===== src/rtl/telem_packet_packer.sv =====
// Telemetry packet packer: packet FIFO feeding a framer that emits SYNC header + data words.
// Define TELEM_PACKER_CRC_EN to append a CRC-16-CCITT word after the data words.
module telem_packet_packer #(
    parameter int          PACKET_WIDTH = 88,
    parameter int          DATA_WIDTH   = 16,
    parameter int          DEPTH        = 4,
    parameter logic [31:0] SYNC_WORD    = 32'h0000_A5A5
) (
    input  logic                     clk,
    input  logic                     rst_n,
    input  logic [PACKET_WIDTH-1:0]  packet,
    input  logic                     packet_valid,
    output logic                     in_ready,
    output logic [DATA_WIDTH-1:0]    out_data,
    output logic                     out_valid,
    input  logic                     out_ready,
    output logic                     out_last,
    output logic [15:0]              drop_count,
    output logic                     overflow,
    output logic [$clog2(DEPTH):0]   fill_level
);

    localparam int NWORDS = (PACKET_WIDTH + DATA_WIDTH - 1) / DATA_WIDTH;
    localparam int PADW   = NWORDS * DATA_WIDTH;
    localparam int AW     = $clog2(DEPTH);
    localparam int FW     = AW + 1;
    localparam int CW     = $clog2(NWORDS + 1);
    localparam logic [DATA_WIDTH-1:0] SYNC = DATA_WIDTH'(SYNC_WORD);
`ifdef TELEM_PACKER_CRC_EN
    localparam bit CRC_EN = 1'b1;
`else
    localparam bit CRC_EN = 1'b0;
`endif

    typedef enum logic [1:0] {
        S_IDLE,
        S_HDR,
        S_DATA
`ifdef TELEM_PACKER_CRC_EN
        , S_CRC
`endif
    } state_t;

    logic [PACKET_WIDTH-1:0] r_mem [DEPTH];
    logic [AW-1:0]           r_wptr, r_rptr;
    logic [FW-1:0]           r_fill;
    logic                    r_in_ready;
    logic [15:0]             r_drop_count;
    logic                    r_overflow;

    state_t                  r_state;
    logic [PADW-1:0]         r_shift;
    logic [CW-1:0]           r_cnt;
    logic [DATA_WIDTH-1:0]   r_out_data;
    logic                    r_out_valid;
    logic                    r_out_last;

    logic                    w_full, w_empty, w_push, w_drop, w_pop, w_accept, w_last_data;
    logic [FW-1:0]           w_fill_nxt;
    logic [PADW-1:0]         w_padded;
    logic [DATA_WIDTH-1:0]   w_top;

    assign w_full     = (r_fill == FW'(DEPTH));
    assign w_empty    = (r_fill == '0);
    // Fullness is judged on the registered count, so a same-cycle pop never frees room for a push.
    assign w_push     = packet_valid & ~w_full;
    assign w_drop     = packet_valid & w_full;
    assign w_pop      = (r_state == S_IDLE) & ~w_empty;
    assign w_fill_nxt = r_fill + FW'(w_push) - FW'(w_pop);

    assign w_padded    = PADW'(r_mem[r_rptr]) << (PADW - PACKET_WIDTH);
    assign w_top       = r_shift[PADW-1 -: DATA_WIDTH];
    assign w_accept    = r_out_valid & out_ready;
    assign w_last_data = (r_cnt == CW'(NWORDS - 1));

`ifdef TELEM_PACKER_CRC_EN
    logic [15:0]           r_crc;
    logic [15:0]           w_crc_nxt;
    logic [DATA_WIDTH-1:0] w_crc_word;

    function automatic logic [15:0] crc_step(input logic [15:0] c_in, input logic [DATA_WIDTH-1:0] d);
        logic [15:0] c;
        logic        fb;
        c = c_in;
        for (int i = DATA_WIDTH - 1; i >= 0; i--) begin
            fb = c[15] ^ d[i];
            c  = {c[14:0], 1'b0} ^ (fb ? 16'h1021 : 16'h0000);
        end
        return c;
    endfunction

    // The CRC covers the data word currently presented, folded in as it is accepted.
    assign w_crc_nxt  = crc_step(r_crc, r_out_data);
    assign w_crc_word = DATA_WIDTH'(w_crc_nxt);
`endif

    always_ff @(posedge clk) begin
        if (w_push) r_mem[r_wptr] <= packet;
    end

    always_ff @(posedge clk or negedge rst_n) begin
        if (!rst_n) begin
            r_wptr       <= '0;
            r_rptr       <= '0;
            r_fill       <= '0;
            r_in_ready   <= 1'b0;
            r_drop_count <= '0;
            r_overflow   <= 1'b0;
        end else begin
            if (w_push) r_wptr <= r_wptr + 1'b1;
            if (w_pop)  r_rptr <= r_rptr + 1'b1;
            r_fill     <= w_fill_nxt;
            r_in_ready <= (w_fill_nxt != FW'(DEPTH));
            if (w_drop) begin
                r_overflow <= 1'b1;
                if (r_drop_count != 16'hFFFF) r_drop_count <= r_drop_count + 16'd1;
            end
        end
    end

    always_ff @(posedge clk or negedge rst_n) begin
        if (!rst_n) begin
            r_state     <= S_IDLE;
            r_shift     <= '0;
            r_cnt       <= '0;
            r_out_data  <= '0;
            r_out_valid <= 1'b0;
            r_out_last  <= 1'b0;
`ifdef TELEM_PACKER_CRC_EN
            r_crc       <= 16'hFFFF;
`endif
        end else begin
            case (r_state)
                S_IDLE: begin
                    if (w_pop) begin
                        r_state     <= S_HDR;
                        r_shift     <= w_padded;
                        r_out_data  <= SYNC;
                        r_out_valid <= 1'b1;
                        r_out_last  <= 1'b0;
                    end
                end
                S_HDR: begin
`ifdef TELEM_PACKER_CRC_EN
                    r_crc <= 16'hFFFF;
`endif
                    if (w_accept) begin
                        r_state    <= S_DATA;
                        r_out_data <= w_top;
                        r_shift    <= r_shift << DATA_WIDTH;
                        r_cnt      <= '0;
                        r_out_last <= (NWORDS == 1) && !CRC_EN;
                    end
                end
                S_DATA: begin
                    if (w_accept) begin
`ifdef TELEM_PACKER_CRC_EN
                        r_crc <= w_crc_nxt;
`endif
                        if (w_last_data) begin
`ifdef TELEM_PACKER_CRC_EN
                            r_state     <= S_CRC;
                            r_out_data  <= w_crc_word;
                            r_out_last  <= 1'b1;
`else
                            r_state     <= S_IDLE;
                            r_out_data  <= '0;
                            r_out_valid <= 1'b0;
                            r_out_last  <= 1'b0;
`endif
                        end else begin
                            r_out_data <= w_top;
                            r_shift    <= r_shift << DATA_WIDTH;
                            r_cnt      <= r_cnt + 1'b1;
                            r_out_last <= !CRC_EN && (r_cnt == CW'(NWORDS - 2));
                        end
                    end
                end
`ifdef TELEM_PACKER_CRC_EN
                S_CRC: begin
                    if (w_accept) begin
                        r_state     <= S_IDLE;
                        r_out_data  <= '0;
                        r_out_valid <= 1'b0;
                        r_out_last  <= 1'b0;
                    end
                end
`endif
                default: begin
                    r_state     <= S_IDLE;
                    r_out_valid <= 1'b0;
                    r_out_last  <= 1'b0;
                end
            endcase
        end
    end

    assign in_ready   = r_in_ready;
    assign out_data   = r_out_data;
    assign out_valid  = r_out_valid;
    assign out_last   = r_out_last;
    assign drop_count = r_drop_count;
    assign overflow   = r_overflow;
    assign fill_level = r_fill;

endmodule


===== config.mk =====
export PLATFORM = asap7
export DESIGN_NAME = telem_packet_packer
export DESIGN_NICKNAME = d
export VERILOG_FILES = /design/src/rtl/telem_packet_packer.sv
export SDC_FILE = /design/constraint.sdc
export NUM_CORES = 1
export LEC_CHECK = 0
export ABC_CLOCK_PERIOD_IN_PS = 310
export BUFFER_PORTS_ARGS = -buffer_cell BUFx2_ASAP7_75t_R
export CORE_ASPECT_RATIO = 0.8
export CORE_MARGIN = 1.5
export CORE_UTILIZATION = 35
export CORNER = BC
export CTS_BUF_LIST = BUFx2_ASAP7_75t_R
export DETAILED_ROUTE_END_ITERATION = 12
export PLACE_DENSITY = 0.63
export SYNTH_ARGS = -nofsm -noshare
export SYNTH_HDL_FRONTEND = slang
export SYNTH_SLANG_ARGS = --single-unit

===== constraint.sdc =====
# times in ps, capacitances in fF
create_clock -name clk -period 310 [get_ports clk]
set_clock_uncertainty 20 [all_clocks]
set_input_delay 31 -clock clk [delete_from_list [all_inputs] [get_ports clk]]
set_output_delay 31 -clock clk [all_outputs]
set_load 0.5 [all_outputs]

---- Word level (Yosys, flattened, before mapping) ----
Memories as Yosys holds them, arrays and structs flattened.
Cells that the tools add are included.
Widths: inputs -> output; s select.
word-level totals
  register bits ........................... 144
  memory bits (writable) .................. 352
  memories kept ........................... 1
  word-level logic and storage cells ...... 79
  bits in read-only memories .............. 0
  latch bits .............................. 0
memory list
  name   depth  bits a word  read ports  clocked after memory_dff  wr ports  RTL line  text
  r_mem  4      88           1           0                         1         44        logic [PACKET_WIDTH-1:0] r_mem [DEPTH];
cells by class
  multiplexer cells ....................... 30
  shift-type cells ........................ 0
  reduce and logical (&&, ||, !) cells .... 11
  divide/modulo/power cells ............... 0
  order comparisons ....................... 0
  bitwise gates (word level) .............. 7
  $mul .................................... 0
  eq/ne operators ......................... 12
  add/subtract/negate cells ............... 6
operators with widths
  cell                   number
  $mux 96                4
  $pmux 96 s3            1
  $mux 16                4
  $pmux 16 s3            1
  $add 16x1->16 const B  1
  $ne 16x16->1 const B   1
  $reduce_and 4->1       4
  $ne 2x2->1 const B     5
  $eq 3x3->1 const B     3
  $mux 1                 9
  $mux 3                 3
  $mux 2                 4
  $pmux 1 s3             2
  $pmux 2 s3             1
  $pmux 3 s2             1
  $reduce_and 5->1       1
  $add 2x1->2 const B    2
  $and 1x1->1            4
  $add 3x1->3            1
  $add 3x1->3 const B    1
  $logic_not 3->1        1
  $ne 3x3->1 const B     1
  $not 1->1              3
  $reduce_and 3->1       1
  7 further kinds        7

---- Longest topological paths before layout ----
Gate-level depths: netlist of run 1.
  word-level depth ........................ 6
  mapped depth ............................ 10

---- Worst setup path after synthesis of run 1 ----
OpenSTA, ideal clock, no wires.
  kind .................................... flip-flop to flip-flop
  start ................................... register r_fill[1] (netlist: fill_level[1])
  end ..................................... register r_in_ready (netlist: in_ready)
  period minus slack after synthesis ...... 261.3 ps
  data arrival time ....................... 226.8 ps
  stages on the path, launching flop included .. 10
  slack ................................... 48.7 ps
  path through ............................ DFFASRHQNx1 -> BUFx2 -> NAND2x1 -> OA21x2 -> BUFx3 -> XOR2x2 -> NOR2x1 -> FAx1 -> NAND2x1 -> OR2x2
between the ends
  cells in the longest elaborated chain, start to end .. 6
  elaborated cells between the ends (all ways) .. 9
ends and longest elaborated chain
  what                    RTL line  text
  from (decl)             46        logic [FW-1:0] r_fill;
  from (signal assigned)  112       r_fill <= w_fill_nxt;
  $eq 3x3->1              63        assign w_full = (r_fill == FW'(DEPTH));
  $not 1->1               66        assign w_push = packet_valid & ~w_full;
  $and 1x1->1             66
  $add 3x1->3             69        assign w_fill_nxt = r_fill + FW'(w_push) - FW'(w_pop);
  $sub 3x1->3 *           69
  $ne 3x3->1 *            113       r_in_ready <= (w_fill_nxt != FW'(DEPTH));
  to (signal assigned)    113
  to (decl)               47        logic r_in_ready;
Every way passes the cells marked *; elsewhere a longest branch is shown, timed or not.
A chain may end at the register's enable or synchronous reset.

---- Worst setup path in the final report of run 1 ----
  start ................................... register r_state[0]
  end ..................................... register r_shift[78]
between the ends
  cells in the longest elaborated chain, start to end .. 4
  elaborated cells between the ends (all ways) .. 11
ends and longest elaborated chain
  what                        RTL line  text
  from (decl)                 51        state_t r_state;
  from (signal assigned)      123       r_state <= S_IDLE;
  from (signal assigned)      136       r_state <= S_HDR;
  from (signal assigned)      148       r_state <= S_DATA;
  $logic_not 2->1             68, 133
  $and 1x1->1                 68        assign w_pop = (r_state == S_IDLE) & ~w_empty;
  $ne 2x2->1 (no line)        --
  $reduce_and 5->1 (no line)  --
  to (signal assigned)        137       r_shift <= w_padded;
  to (signal assigned)        150       r_shift <= r_shift << DATA_WIDTH;
  to (signal assigned)        173       r_shift <= r_shift << DATA_WIDTH;
  to (decl)                   52        logic [PADW-1:0] r_shift;
Several ways; a longest one is shown, not always the timed one.

==> results of run 1 <==
==> Yosys cell counts, drive strengths merged, types with 7 or more instances <==
library cell / count
AND2: 27
AND3: 166
AO21: 453
AOI21: 12
BUF: 194
DFFASRHQN: 136
DFFHQN: 352
INV: 315
NAND2: 190
NOR2: 181
OA211: 266
OAI22: 8
OR3: 78
OR4: 7
XNOR2: 18
==> per-layer routing <==
metal | vias to the layer above | GRT usage (%) | wire (µm)
M1 | 9771 | - | -
M2 | 13900 | 20.5 | 3190
M3 | 1536 | 16.8 | 3770
M4 | 231 | 2.89 | 888
M5 | 0 | 1.98 | 262
M6 | 0 | 0 | 0
M7 | - | 0 | 0
==> layout make-up <==
cell class	count	area, µm²
well taps	248	7.23
repair buffers	850	64.7
flip-flops and latches	488	154
clock inverters	12	0.714
clock buffers	132	9.62
tie cells	136	5.95
multi-input cells	1435	137
fillers	4557	509
inverters	315	13.8
==> registers in the layout, summed over array words and instances, names as in the netlist, 3 cells and up <==
| register | flops |
|---|---|
| r_cnt | 3 |
| fill_level | 3 |
| r_mem | 352 |
| r_shift | 88 |
| out_data | 16 |
| drop_count | 16 |
==> power by group <==
group | internal (mW) | switching, mW
Clock | 0.564 | 0.879
Combinational | 3.56 | 3.43
Sequential | 4.37 | 0.667
Total | 8.49 | 4.98
==> kinds of logic (layout without fill, tap and decap cells) <==
logic type	after synthesis	in the layout
AOI/OAI and AO/OA	750	750
xor gates and xnor gates	20	20
adders and majority gates	1	1
buffers and inverters	509	1309
DFF	488	488
other	1	136
and+or+nand+nor	664	664
==> worst max-delay path by stage <==
stage                        startpoint      endpoint
final                        r_state[0]   r_shift[78]
after global routing      fill_level[1]  r_mem[0][41]
after CTS                 fill_level[1]      in_ready
after detailed placement  fill_level[1]      in_ready
after global placement    fill_level[1]      in_ready
after floorplan           fill_level[1]      in_ready
==> worst max-delay path: cells and delay by family, from the launching register on <==
family,cells,cell delay (ps)
AOI/OAI and AO/OA,3,107
and+or+nand+nor,1,38
xor gates and xnor gates,1,29
DFF,1,62
==> repair_timing <==
item | CTS | global route
hold buffers | 593 | 69
endpoints found under the hold margin | 547 | 139
setup buffers | 0 | 0
setup endpoints to repair | 0 | 0
==> impl_summary.md, run 1 <==
Run status
The run finished with clean final reports.

Floorplanning
The floorplan step defined a die boundary enclosing 1100 µm². In this run the count of I/O pins placed on the die edge is 131. From bottom edge to top edge, the die measures 30.0 µm. The die is 36.8 µm wide. The initial utilization of the core area, before any placement, comes to 35.4%. In this run the core area contains 99 standard-cell rows. The placeable core region is 902 µm².

Route
For this block, the initial DRC count from the detailed router was 647. The routed layout has 25500 vias. Using the TritonRoute via totals, the vias-per-cell ratio works out to 7.04. The first-pass iteration count of the detailed router is 6. The average wire per cell in the routed design is 2.24 µm. Summed over all layers, the routed wires come to 8.11 mm. The count of unresolved DRC violations after routing is 0. The number of nets still failing antenna checks after routing is 0.

Critical path
STA classifies the critical path endpoint as a flop. The worst register-to-register path ends at r_shift[78]. The worst register-to-register path has a setup slack of 18 ps. The startpoint of the worst register-to-register path is r_state[0]. Along the worst path, the maximum fanout reaches 88.

The path depth of the worst reg2reg path is 5. The highest-delay cell along the critical path is DFFASRHQNx1. The critical path is of the reg2reg type. Traced cell by cell, the critical path runs through XOR2x2 -> AO32x1 -> AND2x4 -> OA211x2 -> AO21x2. The signal arrival time at the worst endpoint is 349 ps. The type of origin of the critical path is a flop.

At the worst endpoint, the required time is 368 ps. On the worst path, the slowest cell contributes a delay of 62 ps.

Layout
The share of post-route cells with drive strength above 1 is 39.5%. With fillers left out, the area of the finished cells amounts to 393 µm². The number of antenna cells inserted is 0.

Compared with the post-synthesis result, the final layout area differs by 23.1%. Once layout is complete, the cells apart from fillers number 3616. The fraction of the core area covered by cells at the end of the flow is 43.6%. In the final design database the tool counted 3404 nets.

The top cell types in the final layout, fill and taps aside, are 923 x BUFx2, 443 x AO21x1, 352 x DFFHQNx1, 317 x INVx1, 266 x OA211x2. Leaving out fill and tap cells, the most frequent cell in the layout is BUFx2.

Hold path
The number of instances on the worst hold path is 8. The classification of the worst-slack hold path is in2reg. The launch point of the worst hold path is packet[58].

The sink of the worst hold path is r_mem[3][58].

Clock network
The number of buffers created by CTS is 85. The clock tree root buffer cell is BUFx2. The H-tree generated during clock tree synthesis spans 3 levels. The deepest clock path buffer count is 3. TritonCTS built the clock tree. For the worst-skew pair, the clock arrives at the later sink with an insertion delay of 84 ps. For this design, the sink count on the clock tree is 488. The number of gates resized after cts is 0. Clock-pin slew was measured on the worst setup and hold paths at 21 ps.

Synth
The number of warnings reported in the yosys synthesis log is 1. Summing the areas of all fa, ha and maj instances in the mapped netlist gives 0.0639% of the synthesized area. The share of the synthesized area in compound gates (AO/OA/AOI/OAI) is 23.4%. After Yosys synthesis, XOR and XNOR cells account for 1.00% of the synthesized area. The cell area after synthesis is 319 µm². For this run, the leading register cell type out of synthesis is DFFHQNx1. Synthesis instantiated 31 different standard cells from the library.

The async set-or-reset flop fraction in the synthesized netlist is 27.9%. By area, the combinational part of the netlist is dominated by compound AO/OA/AOI/OAI gates. The synthesized design contains 488 register bits.

Of all cell types, the one taking the most synthesized area is DFFHQNx1. After synthesis, flip-flops and latches occupy 48.3% of the total area. Of the total synthesized cell area, the portion taken by AND, OR, NAND and NOR gates is 18.4%.

Sorting the synthesized cells by area gives the leading types as DFFHQNx1 32%, DFFASRHQNx1 16%, AO21x1 12%. Synthesis produced a netlist whose cell count is 2433. The top-area cell type share of the netlist area is 32.1%. The average cell area after synthesis is 0.131 µm².

Global route
The overall track demand over capacity in global routing is 8.60%. The aggregate global routing overflow is 0. The number of global-route vias before repair is 23200. The first global-routing pass estimated 12.3 mm of wire. Entering global routing, the biggest net connects 116 pins.

Placement
Input and output buffers added on the ports amount to 130. The wire-length estimate of the detail-placed layout is 5.04 mm. The pre-CTS worst setup slack is 35.8 ps. The global placer's final weighted congestion is 0.557.

Including well taps, the total number of placed cells is 2810. The instance area after placement is 335 µm².

Pwr
The peak supply drop is 0.0154 V. The power per cell area is 34300 nW/µm². The design draws 13.5 mW. For this design the static power due to leakage is 218 nW.

STA
In this run the tightest slew margin relative to its limit is 57.4%. Subtracting the final worst setup slack from the clock period gives 292 ps. Setup repair after global routing left no endpoint under its margin. The aggregate negative setup slack is 0 ps.

The achievable clock frequency is 3.43 GHz. The final clock period utilization by the worst path is 94.1%. The number of failing hold endpoints at the final stage came to 0. For the pin with the worst max-slew slack, the measured transition is 136 ps. The final worst slack is 18.3 ps. Setup violations remaining at the end of the flow were counted as 0. The max-slew violation total from the final report is 0. The worst hold margin is 11.5 ps.

Flow run
The count of maximum capacitance violations is 0.
(Power assumes the default switching activity.)
==> inputs of run 2 (changes only) <==
- CELL_PAD_IN_SITES_DETAIL_PLACEMENT: not set -> 1
- CELL_PAD_IN_SITES_GLOBAL_PLACEMENT: not set -> 1
- MAX_ROUTING_LAYER: not set -> M5
- PLACE_DENSITY: 0.63 -> 0.72
==> impl_summary.md, run 2 (synthesized netlist as in run 1, its figures left out) <==
Floorplanning
The initial core utilization is 35.4% (unchanged). The site row count is 99 (unchanged). The die span in y is 30.0 µm (unchanged).

The floorplan die width is 36.8 µm (unchanged). The placeable core region is 902 µm² (unchanged). The area enclosed by the die boundary is 1100 µm² (unchanged). The number of primary I/O pins was 131 (unchanged).

Layout
The share of post-route cells with drive strength above 1 was 39.2% (-0.30 points). The largest registers in the layout are r_mem (352), r_shift (88). Compared with the post-synthesis result, the final layout area differs by 22.8%. The final non-filler cell total came to 3598 (-0.50%). The final net count came to 3386 (-0.53%). The flip-flop count of the largest register, all copies and words added is 352 (unchanged). The most common cell after layout, fill and taps aside is BUFx2. The fraction of the core area covered by cells at the end of the flow came to 43.5% (-0.13 points).

Counting flops per register, the top entry is r_mem. In the layout the commonest cells are 895 x BUFx2, 443 x AO21x1, 352 x DFFHQNx1, 316 x INVx1, 266 x OA211x2. The number of antenna cells inserted came to 0 (unchanged). The post-layout instance area was 392 µm² (-0.29%).

Critical path
The delay of the slowest critical-path stage came to 66 ps (+4 ps). The startpoint identified for the worst register-to-register timing path is fill_level[1]. The signal on the critical path passes through NAND2x1 -> OA21x2 -> AND3x4 -> BUFx6f -> NOR2x1 -> AO21x1 -> BUFx2. The signal arrival time at the worst endpoint is 354 ps (+5 ps). The nature of the critical path endpoint is a flop.

The setup path with the least slack is of type reg2reg. The largest individual stage delay along the critical path comes from the cell DFFASRHQNx1. The type of origin of the critical path is a flop. The total buffers and inverters traversed by the critical path is 2 (+2). The data required time at the worst endpoint is 369 ps (+2 ps).

The kind of cell adding the most delay to the critical path is simple AND/OR/NAND/NOR gates. The most critical setup path has its startpoint at fill_level[1]. The largest driver fanout on the critical path was 31 (-65%).

Clock network
The number of buffers created by CTS was 84 (-1.2%). The clock transition at the registers of the reported paths is 21 ps (about the same). TritonCTS built the clock tree. The sink count of the clock tree is 488 (unchanged).

The clock latency on the worst-skew pair is 84 ps (about the same). The deepest clock path buffer count is 3 (unchanged). The clock tree root buffer cell is BUFx2. The count of buffers added by post-CTS timing repair for setup was 0 (unchanged). The H-tree level count was 3 (unchanged).

STA
Setup repair after global routing left no endpoint under its margin. The aggregate negative setup slack is 0 ps (unchanged). The final critical path time including I/O delays and setup is 295 ps (+3.07 ps). The final-report setup violation count came to 0 (unchanged). The max-slew violation total from the final report came to 0 (unchanged).

The relative max-transition margin was 35.6% (-22 points). The final worst slack came to 15.2 ps (-3.07 ps). The number of failing hold endpoints at the final stage is 0 (unchanged). The measured slew at the worst slew-check pin is 206 ps (+69.9 ps).

The worst hold margin came to 11.0 ps (-0.565 ps). The achievable clock frequency is 3.39 GHz (-1.0%). The final clock period utilization by the worst path is 95.1% (+0.99 points).

Placement
The port buffer count was 130 (unchanged). The pre-CTS worst setup slack is 33.9 ps (-1.88 ps). The placed wire-length estimate is 5.50 mm (+9.2%).

The global placer's final weighted congestion is 0.616 (+11%). The total instance count after detailed placement was 2819 (+0.32%). The instance area after placement is 336 µm² (+0.25%).

Global route
The largest net degree at the start of global routing came to 65 (-44%). The first-pass GRT wire length came to 13.7 mm (+12%). The overall track demand over capacity in global routing was 12.7% (+4.1 points). The number of global-route vias before repair is 24500 (+5.9%). The aggregate global routing overflow came to 0 (unchanged).

Flow run
The count of maximum capacitance violations is 0 (unchanged).

Route
The count of unresolved DRC violations after routing is 0 (unchanged). The via count is 26100 (+2.7%). The number of nets still failing antenna checks after routing is 0 (unchanged). The average wire per cell in the routed design was 2.57 µm (+15%). The per-cell via count in the routed design is 7.27 (+3.2%).

The wire length after detailed routing came to 9.25 mm (+14%). The first-pass iteration count of the detailed router came to 6 (unchanged). The starting DRC count in detailed routing came to 562 (-13%).

Pwr
The peak supply drop came to 0.00954 V (-38%). The power per cell area came to 34900 nW/µm² (+1.8%). The power consumption is 13.7 mW (+1.6%).

The leakage dissipation is 217 nW (-0.27%).

Run status
The flow ran to the end, and the final reports show no timing, DRC or antenna violations.

Hold path
The tightest min-delay check is of the in2async type.
## run 2: final cells by class
cell class / count / area (µm²)
clock buffers: 130 / 9.48
clock inverters: 13 / 0.773
flip-flops and latches: 488 / 154
fillers: 5885 / 510
repair buffers: 833 / 63.7
multi-input cells: 1435 / 137
tie cells: 136 / 5.95
inverters: 315 / 13.8
well taps: 248 / 7.23
## run 2: worst reg2reg max path: stages (launching register included)
cell and delay [ps]:
DFFASRHQNx1 66, NAND2x1 24, OA21x2 31, AND3x4 50
BUFx6f 35, NOR2x1 35, AO21x1 18, BUFx2 14
## run 2: final timing paths
kind,slack [ps],end,cells after the start
worst max register to register,15,r_mem[2][36],7
worst min-delay path,11,r_shift[87],8
worst min register to register,15,out_data[14],1
min in group clk,11,r_mem[3][6],8
max in group asynchronous,141,fill_level[1],8
worst max-delay path,15,r_mem[2][36],7
## run 2: power by group
part / internal (mW) / switching [mW] / leakage, nW
combinational: 3.59 / 3.59 / 140
sequential: 4.37 / 0.683 / 70.6
clock: 0.556 / 0.894 / 6.09
total: 8.51 / 5.17 / 217
## run 2: metal layers
layer / vias up / global-route usage (%) / routed length [µm] / share of wire (%)
M7: - / - / 0 / 0
M6: 0 / - / 0 / 0
M3: 1513 / 20.1 / 4490 / 49
M4: 193 / 2.35 / 885 / 9.6
M5: 0 / 1.83 / 221 / 2.4
M2: 14700 / 23.1 / 3640 / 39
M1: 9735 / - / - / -
## run 2: what timing repair did
action / CTS / global route
endpoints found under the hold margin: 492 / 156
hold buffers: 594 / 42
setup endpoints to repair: 0 / 0
gates resized for setup: 0 / 0
